The PDK used here is ASAP7 with modified .lib files: the timing, capacitance and power values were changed, while the .lef, .gds and wire RC files are unchanged. All results below are for the modified .lib, and differ from what the original PDK gives.

### config.mk
export PLATFORM = asap7
export DESIGN_NAME = instr_fetch
export DESIGN_NICKNAME = d
export VERILOG_FILES = /design/src/rtl/fetch_pkg.sv /design/src/rtl/fetch_next_pc.sv /design/src/rtl/instr_fetch.sv
export SDC_FILE = /design/constraint.sdc
export NUM_CORES = 1
export LEC_CHECK = 0
export BUFFER_PORTS_ARGS = -buffer_cell BUFx4_ASAP7_75t_R
export CORE_ASPECT_RATIO = 0.8
export CORE_MARGIN = 1
export CORE_UTILIZATION = 58
export CORNER = WC
export CTS_CLUSTER_DIAMETER = 15
export CTS_CLUSTER_SIZE = 20
export DETAILED_ROUTE_END_ITERATION = 10
export PLACE_DENSITY = 0.91
export SETUP_SLACK_MARGIN = 20.0
export SLEW_MARGIN = 10
export SYNTH_ARGS = -nofsm -noshare
export SYNTH_HDL_FRONTEND = slang
export SYNTH_SLANG_ARGS = --single-unit
export WC_NLDM_LIB_FILES = /design/modified/asap7sc7p5t_AO_RVT_SS_nldm_211120.lib /design/modified/asap7sc7p5t_INVBUF_RVT_SS_nldm_220122.lib /design/modified/asap7sc7p5t_OA_RVT_SS_nldm_211120.lib /design/modified/asap7sc7p5t_SIMPLE_RVT_SS_nldm_211120.lib /design/modified/asap7sc7p5t_SEQ_RVT_SS_nldm_220123.lib
### constraint.sdc
# times in ps, capacitances in fF
create_clock -name clock -period 830 [get_ports clock]
set_input_delay 0 -clock clock [delete_from_list [all_inputs] [get_ports clock]]
set_output_delay 0 -clock clock [all_outputs]
set_load 3 [all_outputs]
### src/rtl/fetch_pkg.sv
// Shared definitions for the instruction-fetch stage:
// FSM state encoding, reset PC default and jump-target field positions.
package fetch_pkg;

    typedef enum logic [1:0] {
        S_FETCH = 2'd0,
        S_VALID = 2'd1,
        S_HALT  = 2'd2
    } fetch_state_e;

    localparam logic [31:0] RESET_PC_DEFAULT = 32'h0000_0000;

    // J-type instr_index field and the PC segment it is spliced into
    localparam int JT_MSB  = 25;
    localparam int JT_LSB  = 0;
    localparam int JT_W    = JT_MSB - JT_LSB + 1;
    localparam int SEG_MSB = 31;
    localparam int SEG_LSB = 28;

endpackage

### src/rtl/fetch_next_pc.sv
// Combinational next-PC select: jr > jmp/jal > taken branch > pc+4.
// In: controls, zero, addr_result, read_data_1, instr_index, opcplus4.
// Out: next_pc (32b), misalign (next_pc[1:0] != 0).
module fetch_next_pc
    import fetch_pkg::*;
(
    input  logic            branch,
    input  logic            nbranch,
    input  logic            jmp,
    input  logic            jal,
    input  logic            jr,
    input  logic            zero,
    input  logic [31:0]     addr_result,
    input  logic [31:0]     read_data_1,
    input  logic [JT_W-1:0] instr_index,
    input  logic [31:0]     opcplus4,
    output logic [31:0]     next_pc,
    output logic            misalign
);

    logic taken;

    assign taken = (branch & zero) | (nbranch & ~zero);

    always_comb begin
        next_pc = opcplus4;
        if (jr) begin
            next_pc = read_data_1;
        end else if (jmp | jal) begin
            next_pc = {opcplus4[SEG_MSB:SEG_LSB], instr_index, 2'b00};
        end else if (taken) begin
            next_pc = addr_result;
        end
        misalign = |next_pc[1:0];
    end

endmodule

### src/rtl/instr_fetch.sv
// Instruction fetch stage: holds the PC, fetches one word per instruction
// over imem req/ready, presents Instruction/opcplus4 to decode and
// selects the next PC on advance. Misaligned targets halt with fault set.
// Ports: clock/reset, imem_req/addr/ready/rdata, Instruction, opcplus4,
// instr_valid, advance, Branch/nBranch/Jmp/Jal/Jr, Zero, Addr_result,
// Read_data_1, fault.
module instr_fetch
    import fetch_pkg::*;
#(
    parameter logic [31:0] RESET_PC = RESET_PC_DEFAULT,
    parameter int          ADDR_W   = 14
) (
    input  logic              clock,
    input  logic              reset,
    output logic              imem_req,
    output logic [ADDR_W-1:0] imem_addr,
    input  logic              imem_ready,
    input  logic [31:0]       imem_rdata,
    output logic [31:0]       Instruction,
    output logic [31:0]       opcplus4,
    output logic              instr_valid,
    input  logic              advance,
    input  logic              Branch,
    input  logic              nBranch,
    input  logic              Jmp,
    input  logic              Jal,
    input  logic              Jr,
    input  logic              Zero,
    input  logic [31:0]       Addr_result,
    input  logic [31:0]       Read_data_1,
    output logic              fault
);

    fetch_state_e state_q, state_d;
    logic [31:0]  pc_q, pc_d;
    logic [31:0]  instr_q, instr_d;
    logic [31:0]  opc4_q, opc4_d;
    logic         valid_q, valid_d;
    logic         fault_q, fault_d;

    logic [31:0]  next_pc;
    logic         misalign;

    fetch_next_pc u_next_pc (
        .branch      (Branch),
        .nbranch     (nBranch),
        .jmp         (Jmp),
        .jal         (Jal),
        .jr          (Jr),
        .zero        (Zero),
        .addr_result (Addr_result),
        .read_data_1 (Read_data_1),
        .instr_index (instr_q[JT_MSB:JT_LSB]),
        .opcplus4    (opc4_q),
        .next_pc     (next_pc),
        .misalign    (misalign)
    );

    always_comb begin
        state_d = state_q;
        pc_d    = pc_q;
        instr_d = instr_q;
        opc4_d  = opc4_q;
        valid_d = valid_q;
        fault_d = fault_q;
        case (state_q)
            S_FETCH: begin
                if (imem_ready) begin
                    instr_d = imem_rdata;
                    opc4_d  = pc_q + 32'd4;
                    valid_d = 1'b1;
                    state_d = S_VALID;
                end
            end
            S_VALID: begin
                if (advance) begin
                    valid_d = 1'b0;
                    if (misalign) begin
                        // PC keeps the faulting instruction's address
                        fault_d = 1'b1;
                        state_d = S_HALT;
                    end else begin
                        pc_d    = next_pc;
                        state_d = S_FETCH;
                    end
                end
            end
            S_HALT: begin
                state_d = S_HALT;
            end
            default: begin
                state_d = S_HALT;
                valid_d = 1'b0;
            end
        endcase
    end

    always_ff @(posedge clock) begin
        if (reset) begin
            state_q <= S_FETCH;
            pc_q    <= RESET_PC;
            instr_q <= 32'd0;
            opc4_q  <= 32'd0;
            valid_q <= 1'b0;
            fault_q <= 1'b0;
        end else begin
            state_q <= state_d;
            pc_q    <= pc_d;
            instr_q <= instr_d;
            opc4_q  <= opc4_d;
            valid_q <= valid_d;
            fault_q <= fault_d;
        end
    end

    // Request is held off while reset is asserted so memory never sees
    // a fetch during the reset cycle.
    assign imem_req    = (state_q == S_FETCH) & ~reset;
    assign imem_addr   = pc_q[ADDR_W+1:2];
    assign Instruction = instr_q;
    assign opcplus4    = opc4_q;
    assign instr_valid = valid_q;
    assign fault       = fault_q;

endmodule

### asap7_excerpts/config.mk
# Some lines of asap7/config.mk
# The design's config.mk overrides what is set with ?=.
export DONT_USE_CELLS          = *x1p*_ASAP7* *xp*_ASAP7*
export DONT_USE_CELLS          += SDF* ICG*
export IO_PLACER_H             ?= M4
export IO_PLACER_V             ?= M5
export PLACE_DENSITY ?= 0.60
export MIN_ROUTING_LAYER       ?= M2
export MIN_CLK_ROUTING_LAYER   ?= M4
export MAX_ROUTING_LAYER       ?= M7
### asap7_excerpts/tech.lef
# Some lines of asap7/lef/asap7_tech_1x_201209.lef
LAYER M2
  TYPE ROUTING ;
  DIRECTION HORIZONTAL ;
  WIDTH 0.018 ;
  PITCH 0.045 0.036 ;
END M2
LAYER M3
  TYPE ROUTING ;
  DIRECTION VERTICAL ;
  PITCH 0.036 ;
  WIDTH 0.018 ;
END M3
LAYER M4
  TYPE ROUTING ;
  DIRECTION HORIZONTAL ;
  PITCH 0.048 ;
  WIDTH 0.024 ;
END M4
LAYER M5
  TYPE ROUTING ;
  DIRECTION VERTICAL ;
  PITCH 0.048 ;
  WIDTH 0.024 ;
END M5
LAYER M6
  TYPE ROUTING ;
  DIRECTION HORIZONTAL ;
  PITCH 0.064 ;
  WIDTH 0.032 ;
END M6
LAYER M7
  TYPE ROUTING ;
  DIRECTION VERTICAL ;
  PITCH 0.064 ;
  WIDTH 0.032 ;
  TYPE ROUTING ;
  DIRECTION VERTICAL ;
END M7
# Some lines of asap7/lef/asap7sc7p5t_28_R_1x_220121a.lef
SITE asap7sc7p5t
  CLASS CORE ;
  SIZE 0.054 BY 0.270 ;
END asap7sc7p5t
### asap7_excerpts/setRC.tcl
# Some lines of asap7/setRC.tcl
# Resistance in kohm and capacitance in fF, per um of wire. Final timing uses extracted values instead.
set_layer_rc -layer M2 -resistance 4.62311E-02 -capacitance 1.84542E-01
set_layer_rc -layer M3 -resistance 3.63251E-02 -capacitance 1.53955E-01
set_layer_rc -layer M4 -resistance 2.03083E-02 -capacitance 1.89434E-01
set_layer_rc -layer M5 -resistance 1.93005E-02 -capacitance 1.71593E-01
set_layer_rc -layer M6 -resistance 1.18619E-02 -capacitance 1.76146E-01
set_layer_rc -layer M7 -resistance 1.25311E-02 -capacitance 1.47030E-01
set_wire_rc -signal -resistance 3.23151E-02 -capacitance 1.73323E-01
set_wire_rc -clock -resistance 5.13971E-02 -capacitance 1.44549E-01
### asap7_excerpts/modified/cells.lib
/* modified .lib (not the original values) */
/* Excerpt of the modified library that the flow read. It holds, for a selection of cell families,
   the type with the most instances after synthesis of the first run. Some cells of the worst setup
   path after layout of the first run are included. Delay tables are given for some arcs of that
   path, cut to the rows and columns near its slews and loads. The other tables are samples, cut to
   their first index points. Units and nominal conditions, the same in each file, are given once.
   Everything else is left out. */
/* /design/modified/asap7sc7p5t_AO_RVT_SS_nldm_211120.lib (modified) */
library (asap7sc7p5t_AO_RVT_SS_nldm_211120) {
  delay_model : table_lookup;
  capacitive_load_unit (1,ff);
  leakage_power_unit : "1pW";
  time_unit : "1ps";
  voltage_unit : "1V";
  nom_voltage : 0.63;
  lu_table_template (delay_template_7x7_x1) {
    variable_1 : input_net_transition;
    variable_2 : total_output_net_capacitance;
  }
  cell (AO32x1_ASAP7_75t_R) {
    area : 0.11664;
    leakage_power () {
      value : 1185.97;
    }
    pin (Y) {
      direction : output;
      function : "(A1 * A2 * A3) + (B1 * B2)";
      max_capacitance : 46.08;
      timing () {
        related_pin : "A1";
        timing_sense : positive_unate;
        timing_type : combinational;
        cell_rise (delay_template_7x7_x1) {
          index_1 ("5, 10, 20");
          index_2 ("0.72, 1.44, 2.88");
          values ( \
            "49.6092, 58.6255, 74.3855", \
            "51.6961, 60.7356, 76.442", \
            "56.3885, 65.4096, 81.1396" \
          );
        }
      }
    }
    pin (A1) {
      direction : input;
      capacitance : 0.513676;
    }
    pin (A2) {
      direction : input;
      capacitance : 0.421139;
    }
    pin (A3) {
      direction : input;
      capacitance : 0.474269;
    }
    pin (B1) {
      direction : input;
      capacitance : 0.456931;
    }
    pin (B2) {
      direction : input;
      capacitance : 0.410403;
    }
  }
}
/* /design/modified/asap7sc7p5t_INVBUF_RVT_SS_nldm_220122.lib (modified) */
library (asap7sc7p5t_INVBUF_RVT_SS_nldm_211120) {
  lu_table_template (delay_template_7x7_x1) {
    variable_1 : input_net_transition;
    variable_2 : total_output_net_capacitance;
  }
  power_lut_template (power_template_7x7_x1) {
    variable_1 : input_transition_time;
    variable_2 : total_output_net_capacitance;
  }
  cell (BUFx2_ASAP7_75t_R) {
    area : 0.0729;
    leakage_power () {
      value : 942.95;
    }
    pin (Y) {
      direction : output;
      function : "A";
      max_capacitance : 92.16;
      timing () {
        related_pin : "A";
        timing_sense : positive_unate;
        timing_type : combinational;
        cell_fall (delay_template_7x7_x1) {
          index_1 ("20, 40");
          index_2 ("5.76, 11.52, 23.04");
          values ( \
            "37.771, 49.8076, 73.1514", \
            "43.5869, 55.4987, 78.7879" \
          );
        }
      }
      internal_power () {
        related_pin : "A";
        rise_power (power_template_7x7_x1) {
          index_1 ("5, 10");
          index_2 ("1.44, 2.88");
          values ( \
            "0.14515, 0.151761", \
            "0.143143, 0.149533" \
          );
        }
      }
    }
    pin (A) {
      direction : input;
      capacitance : 0.52676;
    }
  }
  cell (INVx1_ASAP7_75t_R) {
    area : 0.04374;
    leakage_power () {
      value : 417.223;
    }
    pin (Y) {
      direction : output;
      function : "!A";
      max_capacitance : 46.08;
      timing () {
        related_pin : "A";
        timing_sense : negative_unate;
        timing_type : combinational;
        cell_rise (delay_template_7x7_x1) {
          index_1 ("5, 10, 20");
          index_2 ("0.72, 1.44");
          values ( \
            "12.3207, 18.1329", \
            "14.5148, 20.3671", \
            "18.8604, 24.8357" \
          );
        }
      }
    }
    pin (A) {
      direction : input;
      capacitance : 0.515102;
    }
  }
}
/* /design/modified/asap7sc7p5t_OA_RVT_SS_nldm_211120.lib (modified) */
library (asap7sc7p5t_OA_RVT_SS_nldm_211120) {
  lu_table_template (delay_template_7x7_x1) {
    variable_1 : input_net_transition;
    variable_2 : total_output_net_capacitance;
  }
  power_lut_template (power_template_7x7_x1) {
    variable_1 : input_transition_time;
    variable_2 : total_output_net_capacitance;
  }
  cell (OA211x2_ASAP7_75t_R) {
    area : 0.11664;
    leakage_power () {
      value : 1257.04;
    }
    pin (Y) {
      direction : output;
      function : "(A1 * B * C) + (A2 * B * C)";
      max_capacitance : 92.16;
      timing () {
        related_pin : "A1";
        timing_sense : positive_unate;
        timing_type : combinational;
        cell_rise (delay_template_7x7_x1) {
          index_1 ("5, 10, 20");
          index_2 ("1.44, 2.88");
          values ( \
            "50.3191, 58.9967", \
            "52.1645, 60.8208", \
            "56.103, 64.7846" \
          );
        }
      }
      internal_power () {
        related_pin : "C";
        when : "(!A1 * A2 * B)";
        rise_power (power_template_7x7_x1) {
          index_1 ("5, 10");
          index_2 ("1.44, 2.88, 5.76");
          values ( \
            "0.152856, 0.156862, 0.162557", \
            "0.152138, 0.156155, 0.161903" \
          );
        }
      }
    }
    pin (A1) {
      direction : input;
      capacitance : 0.407266;
    }
    pin (A2) {
      direction : input;
      capacitance : 0.433263;
    }
    pin (B) {
      direction : input;
      capacitance : 0.328448;
    }
    pin (C) {
      direction : input;
      capacitance : 0.33764;
    }
  }
}
/* /design/modified/asap7sc7p5t_SIMPLE_RVT_SS_nldm_211120.lib (modified) */
library (asap7sc7p5t_SIMPLE_RVT_SS_nldm_211120) {
  lu_table_template (delay_template_7x7_x1) {
    variable_1 : input_net_transition;
    variable_2 : total_output_net_capacitance;
  }
  cell (AND2x2_ASAP7_75t_R) {
    area : 0.08748;
    leakage_power () {
      value : 1061.48;
    }
    pin (Y) {
      direction : output;
      function : "(A * B)";
      max_capacitance : 92.16;
      timing () {
        related_pin : "A";
        timing_sense : positive_unate;
        timing_type : combinational;
        cell_rise (delay_template_7x7_x1) {
          index_1 ("5, 10, 20");
          index_2 ("1.44, 2.88");
          values ( \
            "42.4974, 51.0186", \
            "44.639, 53.156", \
            "48.5731, 57.0636" \
          );
        }
      }
    }
    pin (A) {
      direction : input;
      capacitance : 0.357997;
    }
    pin (B) {
      direction : input;
      capacitance : 0.39231;
    }
  }
  cell (NAND2x1_ASAP7_75t_R) {
    area : 0.08748;
    leakage_power () {
      value : 754.726;
    }
    pin (Y) {
      direction : output;
      function : "(!A) + (!B)";
      max_capacitance : 46.08;
    }
    pin (A) {
      direction : input;
      capacitance : 0.795413;
    }
    pin (B) {
      direction : input;
      capacitance : 0.795022;
    }
  }
  cell (NAND3x1_ASAP7_75t_R) {
    area : 0.16038;
    pin (Y) {
      direction : output;
      function : "(!A) + (!B) + (!C)";
      max_capacitance : 46.08;
      timing () {
        related_pin : "B";
        timing_sense : negative_unate;
        timing_type : combinational;
        cell_rise (delay_template_7x7_x1) {
          index_1 ("20, 40");
          index_2 ("0.72, 1.44");
          values ( \
            "22.3533, 27.1326", \
            "29.2916, 34.3379" \
          );
        }
      }
    }
    pin (A) {
      direction : input;
      capacitance : 1.03656;
    }
    pin (B) {
      direction : input;
      capacitance : 1.00715;
    }
    pin (C) {
      direction : input;
      capacitance : 0.962581;
    }
  }
  cell (NOR2x1_ASAP7_75t_R) {
    area : 0.08748;
    leakage_power () {
      value : 716.841;
    }
    pin (Y) {
      direction : output;
      function : "(!A * !B)";
      max_capacitance : 46.08;
      timing () {
        related_pin : "A";
        timing_sense : negative_unate;
        timing_type : combinational;
        cell_rise (delay_template_7x7_x1) {
          index_1 ("5, 10, 20");
          index_2 ("0.72, 1.44, 2.88");
          values ( \
            "19.5226, 26.0327, 38.9109", \
            "21.8075, 28.366, 41.2971", \
            "25.7631, 32.3705, 45.3803" \
          );
        }
      }
    }
    pin (A) {
      direction : input;
      capacitance : 0.968411;
    }
    pin (B) {
      direction : input;
      capacitance : 0.984324;
    }
  }
  cell (OR3x1_ASAP7_75t_R) {
    area : 0.08748;
    leakage_power () {
      value : 805.166;
    }
    pin (Y) {
      direction : output;
      function : "(A) + (B) + (C)";
      max_capacitance : 46.08;
      timing () {
        related_pin : "B";
        timing_sense : positive_unate;
        timing_type : combinational;
        cell_fall (delay_template_7x7_x1) {
          index_1 ("40, 80, 160");
          index_2 ("2.88, 5.76, 11.52");
          values ( \
            "78.0406, 96.8253, 131.43", \
            "87.7727, 106.712, 141.426", \
            "101.572, 121.075, 156.465" \
          );
        }
      }
    }
    pin (A) {
      direction : input;
      capacitance : 0.505245;
    }
    pin (B) {
      direction : input;
      capacitance : 0.470031;
    }
    pin (C) {
      direction : input;
      capacitance : 0.47051;
    }
  }
  cell (OR4x1_ASAP7_75t_R) {
    area : 0.10206;
    pin (Y) {
      direction : output;
      function : "(A) + (B) + (C) + (D)";
      max_capacitance : 46.08;
      timing () {
        related_pin : "D";
        timing_sense : positive_unate;
        timing_type : combinational;
        cell_fall (delay_template_7x7_x1) {
          index_1 ("40, 80, 160");
          index_2 ("0.72, 1.44, 2.88");
          values ( \
            "76.0991, 83.7527, 95.9582", \
            "82.7324, 90.4836, 102.734", \
            "91.0206, 99.1648, 111.963" \
          );
        }
      }
    }
    pin (A) {
      direction : input;
      capacitance : 0.509669;
    }
    pin (B) {
      direction : input;
      capacitance : 0.46909;
    }
    pin (C) {
      direction : input;
      capacitance : 0.465385;
    }
    pin (D) {
      direction : input;
      capacitance : 0.48295;
    }
  }
  cell (OR5x1_ASAP7_75t_R) {
    area : 0.11664;
    pin (Y) {
      direction : output;
      function : "(A) + (B) + (C) + (D) + (E)";
      max_capacitance : 46.08;
      timing () {
        related_pin : "E";
        timing_sense : positive_unate;
        timing_type : combinational;
        cell_fall (delay_template_7x7_x1) {
          index_1 ("40, 80, 160");
          index_2 ("0.72, 1.44, 2.88, 5.76");
          values ( \
            "92.924, 101.488, 115.047, 136.886", \
            "99.187, 107.718, 121.221, 143.102", \
            "106.628, 115.576, 129.564, 151.972" \
          );
        }
      }
    }
    pin (A) {
      direction : input;
      capacitance : 0.444413;
    }
    pin (B) {
      direction : input;
      capacitance : 0.39996;
    }
    pin (C) {
      direction : input;
      capacitance : 0.398538;
    }
    pin (D) {
      direction : input;
      capacitance : 0.399716;
    }
    pin (E) {
      direction : input;
      capacitance : 0.433936;
    }
  }
  cell (XNOR2x2_ASAP7_75t_R) {
    area : 0.16038;
    leakage_power () {
      value : 1902.38;
    }
    pin (Y) {
      direction : output;
      function : "(A * B) + (!A * !B)";
      max_capacitance : 92.16;
      timing () {
        related_pin : "A";
        timing_sense : positive_unate;
        timing_type : combinational;
        when : "B";
        cell_rise (delay_template_7x7_x1) {
          index_1 ("5, 10");
          index_2 ("1.44, 2.88");
          values ( \
            "47.6943, 56.4963", \
            "49.6737, 58.4788" \
          );
        }
      }
    }
    pin (A) {
      direction : input;
      capacitance : 0.875125;
    }
    pin (B) {
      direction : input;
      capacitance : 0.833027;
    }
  }
}
/* /design/modified/asap7sc7p5t_SEQ_RVT_SS_nldm_220123.lib (modified) */
library (asap7sc7p5t_SEQ_RVT_SS_nldm_220123) {
  lu_table_template (delay_template_7x7) {
    variable_1 : input_net_transition;
    variable_2 : total_output_net_capacitance;
  }
  power_lut_template (passive_power_template_7x1) {
    variable_1 : input_transition_time;
  }
  cell (DFFHQNx1_ASAP7_75t_R) {
    area : 0.2916;
    leakage_power () {
      value : 2172.29;
    }
    pin (QN) {
      direction : output;
      function : "IQN";
      max_capacitance : 46.08;
      timing () {
        related_pin : "CLK";
        timing_sense : non_unate;
        timing_type : rising_edge;
        cell_fall (delay_template_7x7) {
          index_1 ("20, 40, 80");
          index_2 ("1.44, 2.88");
          values ( \
            "75.2378, 87.142", \
            "81.4509, 93.3578", \
            "91.1247, 103.027" \
          );
        }
      }
    }
    pin (CLK) {
      direction : input;
      capacitance : 0.375176;
      internal_power () {
        when : "(!D * !QN)";
        fall_power (passive_power_template_7x1) {
          index_1 ("5, 10");
          values ( \
            "0.419711, 0.417755" \
          );
        }
      }
    }
    pin (D) {
      direction : input;
      capacitance : 0.44077;
    }
    ff (IQN,IQNN) {
      clocked_on : "CLK";
      next_state : "!D";
    }
  }
}
The following results are with the modified .lib, not the original.
# [Word-level counts from Yosys, hierarchy flattened]
# Cells that the tools add are included.
[word_totals] output_inout_bits=81 elab_cells=37 register_bits=100 in_bits=106
[classes] n_reduce_logical=7 n_eq_ne=4 muxes=10 n_addsub=1 bitwise_logic=9
[ops] operator="32-bit 2-to-1 mux" n=3
[ops] operator="32-bit by 3-bit adder with 32-bit output, second input constant" n=1
[ops] operator="3-bit AND reduction" n=3
[ops] operator="2-bit 2-to-1 mux" n=3
[ops] operator="2-bit != test, second input constant" n=2
[ops] operator="1-bit NOT" n=4
[ops] operator="2-bit case mux with 2 select lines" n=1
[ops] operator="2-bit AND reduction" n=2
[ops] operator="1-bit AND" n=3
[ops] operator="1-bit case mux with 3 select lines" n=1
[ops] operator="2-bit by 1-bit == test with 1-bit output, second input constant" n=1
[ops] operator="2-bit == test, second input constant" n=1
[ops] operator="2-bit logical NOT" n=1
[ops] operator="1-bit 2-to-1 mux" n=2
[ops] operator="1-bit bitwise OR" n=2
[ops] operator="2-bit OR reduction" n=1

# [Logic depth before layout (Yosys ltp)]
# Gate-level depths: netlist of the first run.
[depth] depth_word=10 depth_mapped=8 depth_no_buf=5

# [Hierarchy]
# Synthesis of the first run repeated with hierarchy kept, for this count alone.
[unflattened] hier_cells=798 area_unflattened_um2=91.548
[modules_own_cells] module="instr_fetch" instances=1 cells_each=650 area_per_inst_um2=76.530 seq_area_each_um2=29.160
[modules_own_cells] module="fetch_next_pc" instances=1 cells_each=148 area_per_inst_um2=15.017 seq_area_each_um2=0.000

# [Worst setup path before layout of the first run]
# Ideal clock, no wire load.
[synth_path] kind="register to register" startpoint="reg pc_q[6]" endpoint="reg opc4_q[31], in the netlist opcplus4[31]" period_less_slack_ps=540.2 n_path_buf=2 setup_slack_ps=289.8 path_stages_with_launch=8 t_arrival_ps=533.0 setup_ps=7.2 t_required_ps=822.8 cell_sequence="DFFHQNx1 > OR5x1 > OR4x1 > OR4x1 > BUFx3 > OR5x1 > AND3x1 > BUFx2"
[synth_via] elab_chain_cells=1
[synth_rtl] item="start, declared" line_no="instr_fetch.sv:35" source="logic [31:0] pc_q, pc_d;"
[synth_rtl] item="start signal, assigned" line_no="instr_fetch.sv:108" source="pc_q <= pc_d;"
[synth_rtl] item="32-bit by 3-bit adder with 32-bit output" line_no="instr_fetch.sv:70" source="opc4_d = pc_q + 32'd4;"
[synth_rtl] item="end signal, assigned" line_no="instr_fetch.sv:110" source="opc4_q <= opc4_d;"
[synth_rtl] item="end, declared" line_no="instr_fetch.sv:37" source="logic [31:0] opc4_q, opc4_d;"
# Every way passes these cells.
# A chain may end at the register's enable or synchronous reset.

# [Final worst setup path of the first run]
[layout_path] startpoint="reg pc_q[6]" endpoint="reg opc4_q[22], in the netlist opcplus4[22]"
# Same word-level chain as after synthesis.

# [The excerpt's cells in the synthesized netlist of the first run]
[synth_cell_usage] lib_cell="BUFx2" n=142 total_area_um2=10.352
[synth_cell_usage] lib_cell="INVx1" n=107 total_area_um2=4.680
[synth_cell_usage] lib_cell="DFFHQNx1" n=100 total_area_um2=29.160
[synth_cell_usage] lib_cell="OA211x2" n=72 total_area_um2=8.398
[synth_cell_usage] lib_cell="OR3x1" n=69 total_area_um2=6.036
[synth_cell_usage] lib_cell="AO32x1" n=38 total_area_um2=4.432
[synth_cell_usage] lib_cell="NAND2x1" n=19 total_area_um2=1.662
[synth_cell_usage] lib_cell="AND2x2" n=18 total_area_um2=1.575
[synth_cell_usage] lib_cell="OR4x1" n=16 total_area_um2=1.633
[synth_cell_usage] lib_cell="NOR2x1" n=13 total_area_um2=1.137
[synth_cell_usage] lib_cell="OR5x1" n=6 total_area_um2=0.700
[synth_cell_usage] lib_cell="XNOR2x2" n=5 total_area_um2=0.802
[synth_cell_usage] lib_cell="NAND3x1" n=3 total_area_um2=0.481
[synth_cell_usage] lib_cell="other types (12)" n=162 total_area_um2=16.300
[synth_cell_usage] lib_cell="all cells" n=770 total_area_um2=87.349

# [Slew, load and delay along the final worst setup path of the first run]
# Loads are pin plus wire capacitance. Wire resistance can move a delay away from a plain table lookup.
[layout_launch] kind="register to register" launch_clk_at_ps=78.1
[layout_path_arcs] lib_cell="DFFHQNx1" pins="CLK->QN" edge_in_out="rise->fall" wire_delay_in_ps=0.0 input_transition_ps=32.9 output_load_fF=1.79 arc_delay_ps=82.0
[layout_path_arcs] lib_cell="OR5x1" pins="E->Y" edge_in_out="fall->fall" wire_delay_in_ps=0.2 input_transition_ps=40.4 output_load_fF=3.60 arc_delay_ps=120.3
[layout_path_arcs] lib_cell="OR4x1" pins="D->Y" edge_in_out="fall->fall" wire_delay_in_ps=0.6 input_transition_ps=69.8 output_load_fF=1.14 arc_delay_ps=85.6
[layout_path_arcs] lib_cell="BUFx2" pins="A->Y" edge_in_out="fall->fall" wire_delay_in_ps=0.1 input_transition_ps=33.0 output_load_fF=17.10 arc_delay_ps=61.0
[layout_path_arcs] lib_cell="OR3x1" pins="B->Y" edge_in_out="fall->fall" wire_delay_in_ps=4.9 input_transition_ps=85.5 output_load_fF=3.40 arc_delay_ps=92.0
[layout_path_arcs] lib_cell="OR5x1" pins="E->Y" edge_in_out="fall->fall" wire_delay_in_ps=0.4 input_transition_ps=57.7 output_load_fF=1.02 arc_delay_ps=99.2
[layout_path_arcs] lib_cell="NAND3x1" pins="B->Y" edge_in_out="fall->rise" wire_delay_in_ps=0.0 input_transition_ps=35.9 output_load_fF=0.71 arc_delay_ps=27.8
[layout_path_end] t_arrival_ps=652.3 t_required_ps=887.5 setup_slack_ps=235.3

The following results are with the modified .lib, not the original.
==> qor.yml, run 1 <==
cts:
  cts_setup_buffers: 0
  path_clk_slew_ps: 33
  clock_sinks: 100
  clock_path_buffers: 2
  numCtsBuffers: 9
  root_buffer: "BUFx4"
  cts_tree: "built"
  cts_resized: 0
  hold_buffers: 3
  cts_htree_levels: 3
  worstSkewPairLatency_ps: 79
floorplanning:
  chipHeight_microns: 13.0
  die_x_microns: 15.7
  io_pins: 187
  rows: 40
  fp.coreArea_sq_um: 148
  design.die.area_sq_um: 204
  initial_utilization_pct: 59.2
yosys:
  synth_common_cells: "142 x BUFx2, 107 x INVx1, 100 x DFFHQNx1"
  synth_fp_nets: 876
  netlist_area_sq_um: 87.3
  avgSynthCellArea_sq_um: 0.113
  synth-async-reset-ratio_pct: 0
  synth_cell_types: 25
  synth_ff_type: "DFFHQNx1"
  yosysMostFrequentCell: "BUFx2"
  yosysTopAreaCell: "DFFHQNx1"
  yosysSeqAreaShare_pct: 33.4
  synth_top_area_share_pct: 33.4
  syn_inst: 770
  yosysWarnings: 1
  yosys_register_bits: 100
  netlist_top_cells_area: "DFFHQNx1 33%, BUFx2 12%, OA211x2 9.6%"
setup_path:
  r2r-end: "opcplus4[22]"
  max_stage_delay_ps: 120
  crit_path_end_kind: "register"
  path_class: "reg -> reg"
  r2r_start: "pc_q[6]"
  slowest_stage: "OR5x1"
  path_buf_inv: 1
  cp.required_ps: 888
  rrSetupSlack_ps: 235
  cp_cell_sequence: "OR5x1 > OR4x1 > BUFx2 > OR3x1 > OR5x1 > NAND3x1"
  start_kind: "register"
  critPathArrivalTime_ps: 652
  crit_fanout: 22
  critical_path.top_delay_family: "simple AND/OR/NAND/NOR gates"
  worst_r2r_path_depth: 6
  crit_top_cell: "OR5x1"
  cp.depth: 6
timing:
  finalHoldViolCount: 0
  maxSlewHeadroom_pct: 23.2
  hold_ws_ps: 10.3
  setup_viol: 0
  fin_crit_ps: 595
  max_slew.worst_pin.slew_ps: 246
  fin_skew_ps: 5.11
  fmax_mhz: 1680
  maxSlewViolCount: 0
  fin_setup_tns_ps: 0
  finalCritPeriodShare_pct: 71.7
  rsz0062_at_grt: "no"
placed_design:
  place.gp.congestion: 0.537
  post-dp-hpwl_microns: 1430
  io_buffers: 186
pwr:
  p_leak_nw: 833
  ir_drop_mv: 1.04
  p_per_area_nw_per_um2: 2420
global_route:
  gr-total-overflow: 0
  track_usage_pct: 12.1
  grt_pass1_vias: 6650
  grt_max_degree: 60
  grt_pass1_wl_microns: 3230
layout:
  n_fill_cell: 766
  num_antenna_cells: 0
  fin_nets: 942
  multi_input_area_sq_um: 43.1
  syn2layout_area_growth_pct: 15.4
  seq_area_sq_um: 29.2
  drive_gt1_share_pct: 44.1
drt:
  first_pass_iters: 4
  ant_nets: 0
  drc: 0
  via_per_inst: 7.72
  wire_per_inst_microns: 2.24
  drt-total-wl_microns: 2060
  drt_iter0_markers: 168
  route.vias.total: 7109
job:
  cap_violations: 0
min_path:
  hold_start: "advance"
  holdPathEnd: "state_q[0]"
  holdPathStages: 3
  hold_class: "in -> reg"
run_status:
  status: "finished, final reports clean"
==> registers in the layout, summed over array words and instances (netlist names) <==
signal,flops
fault,1
opcplus4,32
pc_q,32
Instruction,32
state_q,2
instr_valid,1
==> how the worst max path moves through the flow <==
stage               startpoint            to  slack, ps
finish                 pc_q[6]  opcplus4[22]        235
global route           pc_q[6]  opcplus4[22]        223
CTS                    pc_q[6]  opcplus4[22]        239
detailed placement     pc_q[6]  opcplus4[22]        245
global placement       pc_q[6]  opcplus4[22]        252
floorplan              pc_q[6]  opcplus4[31]        290
==> report_power, final <==
| part | leakage [nW] | internal, mW | switching [mW] |
|---|---|---|---|
| Clock | 13.0 | 0.0234 | 0.0332 |
| Sequential | 184 | 0.114 | 0.00540 |
| Combinational | 637 | 0.0367 | 0.0313 |
| Total | 833 | 0.174 | 0.0699 |
==> per-layer routing <==
layer  wire (microns)  global-route usage, %  vias up  part of all wire (%)
M1                  -                      -     2711                     -
M2                771                   29.0     3690                    37
M3                929                   22.8      593                    45
M4                280                   4.78      115                    14
M5                 81                   3.02        0                   3.9
M6                  0                      0        0                     0
M7                  0                      0        -                     0
==> layout by cell type, fill, tap and decap left out, types with 14 or more instances in the layout <==
cell / Yosys / routed
OA21x2: 25 / 25
OR4x1: 16 / 16
OR3x1: 69 / 69
AOI21x1: 30 / 30
AO32x1: 38 / 38
OAI21x1: 14 / 14
OR2x2: 37 / 37
BUFx4: 0 / 195
INVx1: 107 / 108
AND2x2: 18 / 18
AO21x1: 35 / 35
DFFHQNx1: 100 / 100
OA211x2: 72 / 72
NAND2x1: 19 / 19
==> through the flow <==
stage / setup slack, ps / utilization (%) / total power [mW] / instance area (sq um) / instances
floorplan: 290 / - / 0.173 / 87.3 / 770
global placement: 252 / 67.1 / 0.190 / 99.0 / 902
detailed placement: 245 / 67.1 / 0.191 / 99.0 / 902
CTS: 239 / 68.3 / 0.245 / 101 / 921
global route: 223 / 68.3 / 0.251 / 101 / 921
finish: 235 / 68.3 / 0.244 / 101 / 921
==> worst register-to-register path, stage by stage, from the launching register on <==
cell and delay [ps]:
DFFHQNx1 82, OR5x1 121, OR4x1 86, BUFx2 61, OR3x1 97, OR5x1 100, NAND3x1 28
==> logic make-up (layout without fill, tap and decap cells) <==
family / Yosys count / after routing / share of synthesized area [%]
simple gates: 194 / 194 / 20.2
xor+xnor: 5 / 5 / 0.918
buf+inv: 250 / 321 / 17.3
flops: 100 / 100 / 33.4
compound gates: 221 / 221 / 28.2
==> layout make-up <==
cell class	instances	area share, %
clock buffers	11	1.23
clock inverters	5	0.318
well taps	80	2.31
multi-input cells	420	42.7
flip-flops and latches	100	28.9
repair buffers	198	19.8
inverters	107	4.67
No activity file was read; power rests on OpenSTA's default activity.
==> inputs of run 2 (changes only) <==
- CORE_UTILIZATION: 58 -> 54
- PLACE_DENSITY: 0.91 -> 0.86
- clock period: 830 -> 550 ps (I/O delays scaled with it)
The following results are with the modified .lib, not the original.
==> qor.yml, run 2 (synthesized netlist as in run 1, its figures left out) <==
timing:
  max_slew.worst_pin.slew_ps: 246  # +0.483 ps
  maxSlewViolCount: 0  # unchanged
  rsz0062_at_grt: "yes"
  finalCritPeriodShare_pct: 94.6  # +23 points
  fin_setup_tns_ps: 0  # unchanged
  finalHoldViolCount: 0  # unchanged
  fin_skew_ps: 4.99  # -0.122 ps
  setup_viol: 0  # unchanged
  fmax_mhz: 1920  # +14%
  fin_crit_ps: 520  # -74.5 ps
  maxSlewHeadroom_pct: 23.0  # -0.15 points
run_status:
  status: "finished, final reports clean"
pwr:
  p_switching_uw: 105  # +51%
  clkPwrFrac_pct: 23.0  # -0.2 points
  switching_share_pct: 28.5  # -0.12 points
  p_per_area_nw_per_um2: 3590  # +48%
  total_power_uw: 370  # +51%
  pwr-share-seq_pct: 48.4  # -0.3 points
  ir_drop_mv: 1.53  # +47%
  p_leak_nw: 854  # +2.5%
  pwr-share-comb_pct: 28.6  # +0.5 points
  intPower_uw: 263  # +52%
placed_design:
  io_buffers: 186  # unchanged
  place.gp.congestion: 0.533  # -0.71%
  post-dp-hpwl_microns: 1510  # +5.6%
global_route:
  grt_pass1_wl_microns: 3270  # +1.3%
  grt_pass1_vias: 6701  # +0.77%
  grt_max_degree: 84  # +40%
  gr-total-overflow: 0  # unchanged
  track_usage_pct: 11.6  # -0.58 points
floorplanning:
  design.die.area_sq_um: 217  # +6.3%
  rows: 41  # +2.5%
  initial_utilization_pct: 55.8  # -3.4 points
  fp.coreArea_sq_um: 157  # +6.1%
  io_pins: 187  # unchanged
  die_x_microns: 16.2  # +3.2%
  chipHeight_microns: 13.4  # +3.1%
setup_path:
  critPathArrivalTime_ps: 591  # -61 ps
  critical_path.top_delay_family: "simple AND/OR/NAND/NOR gates"
  worst_r2r_path_depth: 5  # -1
  max_stage_delay_ps: 108  # -12 ps
  crit_end: "opcplus4[25]"
  cp.depth: 5  # -1
  crit_fanout: 6  # -73%
  start_kind: "register"
  cp.required_ps: 621  # -266 ps
  r2r-end: "opcplus4[25]"
  rrSetupSlack_ps: 30  # -205 ps
  crit_path_start: "pc_q[5]"
  cp_cell_sequence: "OR5x1 > OR4x1 > OR4x2 > AND2x2 > AO32x1"
  crit_path_end_kind: "register"
  slowest_stage: "OR4x2"
  path_buf_inv: 0  # -1
  r2r_start: "pc_q[5]"
  path_class: "reg -> reg"
min_path:
  hold_start: "advance"
  hold_class: "in -> reg"
drt:
  first_pass_iters: 4  # unchanged
  ant_nets: 0  # unchanged
  drt-total-wl_microns: 2070  # +0.24%
  via_per_inst: 7.47  # -3.3%
  wire_per_inst_microns: 2.18  # -2.5%
  route.vias.total: 7070  # -0.55%
  drc: 0  # unchanged
  drt_iter0_markers: 147  # -13%
cts:
  worstSkewPairLatency_ps: 78  # about the same
  cts_htree_levels: 3  # unchanged
  clock_path_buffers: 2  # unchanged
  clock_sinks: 100  # unchanged
  numCtsBuffers: 9  # unchanged
  path_clk_slew_ps: 32  # about the same
  root_buffer: "BUFx4"
  cts_tree: "built"
layout:
  final_common_cell: "BUFx4"
  fin_nets: 966  # +2.5%
  drive_gt1_share_pct: 45.8  # +1.7 points
  final_cell_mix: "195 x BUFx4, 108 x INVx1, 100 x DFFHQNx1"
  num_antenna_cells: 0  # unchanged
  syn2layout_area_growth_pct: 17.7
job:
  cap_violations: 0  # unchanged
run 2: cell types whose count changed in the layout (fill, tap and decap cells not counted):
cell / previous run / this run
OR4x1: 16 / 15
BUFx5: 2 / 1
BUFx6f: 1 / 3
OR4x2: 0 / 1
BUFx3: 1 / 8
BUFx2: 9 / 25
run 2: power by group through the flow:
stage	sequential [mW]	combinational, mW	clock, mW
4_1_cts	0.179	0.105	0.0863
3_3_place_gp	0.185	0.103	0
2_1_floorplan	0.184	0.0761	0
5_1_grt	0.179	0.111	0.0912
3_5_place_dp	0.185	0.105	0
6_report	0.179	0.106	0.0848
run 2: repair_timing:
action	4_1_cts	5_1_grt
setup buffers	3	6
endpoints found under the setup margin	4	7
resized for setup	1	0
gates cloned	0	0
hold endpoints to repair	6	0
pin swaps	2	10
hold buffers	3	0
run 2: worst min path at each step:
stage | endpoint | slack, ps | cells past startpoint
4_1_cts | state_q[0] | 5 | 3
3_5_place_dp | state_q[1] | 61 | 2
6_report | state_q[0] | 9 | 3
5_1_grt | state_q[0] | 3 | 3
2_1_floorplan | state_q[1] | 57 | 3
3_3_place_gp | state_q[1] | 61 | 2
run 2: layout make-up:
cell class | count | area [sq um]
Inverter | 107 | 4.71
Multi-Input combinational cell | 420 | 43.1
Timing Repair Buffer | 222 | 21.9
Tap cell | 82 | 2.39
Clock buffer | 11 | 1.24
Sequential cell | 100 | 29.2
Fill cell | 805 | 53.8
Clock inverter | 5 | 0.321
run 2: through the flow:
stage	hold WS, ps	setup WS, ps	instance area [sq um]	instances	utilization [%]
2_1_floorplan	57.5	10.4	87.3	770	-
3_3_place_gp	61.0	7.04	100	919	64.1
3_5_place_dp	61.1	-5.32	100	919	64.1
4_1_cts	5.05	23.8	102	941	65.4
5_1_grt	2.86	17.4	103	947	65.6
6_report	9.09	29.8	103	947	65.6
run 2: metal layers:
metal	GRT usage, %	routed length [microns]
M2	26.4	759
M3	22.0	955
M4	4.92	264
M5	3.55	88
M6	0	0
M7	0	0
run 2: worst min-delay path, stage by stage:
cell     delay, ps
BUFx4           24
NAND2x1         13
OA211x2         69
==> inputs of run 3 (changes only) <==
==> constraint.sdc (replaced) <==
# times in ps, capacitances in fF
create_clock -name clock -period 500 [get_ports clock]
set_input_delay 0 -clock clock [delete_from_list [all_inputs] [get_ports clock]]
set_output_delay 0 -clock clock [all_outputs]
set_load 1 [all_outputs]
The following results are with the modified .lib, not the original.
==> qor.yml, run 3 (synthesized netlist as in run 1, its figures left out) <==
run_status:
  status: "finished, violations left"
  violations: "setup timing"
global_route:
  track_usage_pct: 11.7  # +0.17 points
  grt_max_degree: 84  # unchanged
  grt_pass1_wl_microns: 3320  # +1.3%
  gr-total-overflow: 0  # unchanged
  grt_pass1_vias: 6921  # +3.3%
cts:
  cts_tree: "built"
  clock_sinks: 100  # unchanged
  clock_path_buffers: 2  # unchanged
  worstSkewPairLatency_ps: 79  # about the same
  path_clk_slew_ps: 32  # about the same
  cts_htree_levels: 3  # unchanged
  numCtsBuffers: 9  # unchanged
  root_buffer: "BUFx4"
timing:
  setup_viol: 6  # +6
  finalHoldViolCount: 0  # unchanged
  fin_skew_ps: 5.24  # +0.246 ps
  hold_ws_ps: 9.01  # -0.0859 ps
  fin_crit_ps: 503  # -17.5 ps
  rsz0062_at_grt: "yes"
  setup_ws_ps: -2.73  # -32.5 ps
  fin_setup_tns_ps: -9.01  # -9.01 ps
  fmax_mhz: 1990  # +3.5%
  finalCritPeriodShare_pct: 101  # +6.0 points
  maxSlewViolCount: 0  # unchanged
  max_slew.worst_pin.slew_ps: 172  # -74.1 ps
  maxSlewHeadroom_pct: 46.2  # +23 points
pwr:
  ir_drop_mv: 1.63  # +6.7%
  p_leak_nw: 872  # +2.1%
  total_power_uw: 406  # +10%
  p_per_area_nw_per_um2: 3890  # +8.1%
setup_path:
  start_kind: "register"
  crit_path_end_kind: "register"
  max_stage_delay_ps: 100  # -8 ps
  crit_top_cell: "OR4x1"
  r2r-end: "opcplus4[25]"
  crit_end: "opcplus4[25]"
  path_class: "reg -> reg"
  cp.depth: 5  # unchanged
  cp.required_ps: 572  # -49 ps
  critical_path.top_delay_family: "simple AND/OR/NAND/NOR gates"
  critPathArrivalTime_ps: 575  # -16 ps
  path_buf_inv: 0  # unchanged
  cp_cell_sequence: "OR5x1 > OR4x1 > OR4x1 > AND2x2 > AO32x1"
  rrSetupSlack_ps: -3  # -33 ps
  r2r_start: "pc_q[5]"
  worst_r2r_path_depth: 5  # unchanged
  slowest_stage: "OR5x1"
  crit_fanout: 5  # -1
  crit_path_start: "pc_q[5]"
layout:
  num_antenna_cells: 0  # unchanged
  syn2layout_area_growth_pct: 19.7
  n_fill_cell: 788  # -2.1%
  final_cell_count_no_fill: 970  # +2.4%
  fin_nets: 990  # +2.5%
  final_common_cell: "BUFx4"
  drive_gt1_share_pct: 47.3  # +1.5 points
  final_cell_mix: "195 x BUFx4, 106 x INVx1, 100 x DFFHQNx1"
drt:
  route.vias.total: 7380  # +4.4%
  via_per_inst: 7.61  # +1.9%
  drc: 0  # unchanged
  drt_iter0_markers: 186  # +27%
  first_pass_iters: 4  # unchanged
  drt-total-wl_microns: 2130  # +2.8%
  wire_per_inst_microns: 2.19  # +0.37%
  ant_nets: 0  # unchanged
min_path:
  hold_class: "in -> reg"
placed_design:
  place.gp.congestion: 0.589  # +10%
  post-place-cells: 942  # +2.5%
  io_buffers: 186  # unchanged
  post-dp-hpwl_microns: 1560  # +3.5%
floorplanning:
  design.die.area_sq_um: 217  # unchanged
  rows: 41  # unchanged
  chipHeight_microns: 13.4  # unchanged
  io_pins: 187  # unchanged
  fp.coreArea_sq_um: 157  # unchanged
  initial_utilization_pct: 55.8  # unchanged
  die_x_microns: 16.2  # unchanged
job:
  cap_violations: 0  # unchanged
-- run 3: repair_timing --
action / 4_1_cts / 5_1_grt
endpoints found under the hold margin: 5 / 0
setup buffers: 3 / 7
endpoints found under the setup margin: 16 / 16
pin swaps: 10 / 8
hold buffers: 3 / 0
resized for setup: 1 / 2
-- run 3: metrics by stage --
step / area, sq um / util (%) / worst slack (ps)
2_1_floorplan: 87.3 / - / -39.6
3_3_place_gp: 102 / 65.1 / 3.36
4_1_cts: 104 / 66.4 / -0.292
5_1_grt: 105 / 66.8 / -13.7
3_5_place_dp: 102 / 65.1 / -4.54
6_report: 105 / 66.8 / -2.73
-- run 3: power breakdown --
part,internal [mW],total (mW),switching (mW)
logic,0.0632,0.111,0.0467
registers,0.188,0.196,0.00770
clock network,0.0439,0.0995,0.0556
total,0.296,0.406,0.110
-- run 3: layer usage --
| metal | GRT usage, % | wire, microns | up-vias |
|---|---|---|---|
| M7 | 0 | 0 | - |
| M6 | 0 | 0 | 0 |
| M5 | 3.95 | 108 | 0 |
| M4 | 4.27 | 261 | 110 |
| M3 | 21.9 | 964 | 610 |
| M2 | 27.6 | 791 | 3854 |
| M1 | - | - | 2806 |
-- run 3: worst min-delay path: stages --
cell and delay (ps):
BUFx4 24, NAND2x1 12, OA211x2 69
-- run 3: how the worst min path moves through the flow --
stage / depth (start not counted) / end / start / slack [ps]
floorplan: 3 / state_q[1] / advance / 57
global placement: 2 / opcplus4[23] / reset / 60
detailed placement: 2 / opcplus4[23] / reset / 61
CTS: 3 / state_q[0] / advance / 5
global route: 3 / state_q[0] / advance / 2
finish: 3 / state_q[0] / advance / 9
-- run 3: final cells by class --
| type | count | area, sq um | area share, % |
|---|---|---|---|
| clock inverter | 3 | 0.233 | 0.223 |
| sequential | 100 | 29.2 | 27.9 |
| inverter | 107 | 4.71 | 4.50 |
| tap | 82 | 2.39 | 2.29 |
| multi-input combinational | 420 | 43.1 | 41.2 |
| clock buffer | 12 | 1.41 | 1.35 |
| timing repair buffer | 246 | 23.6 | 22.6 |
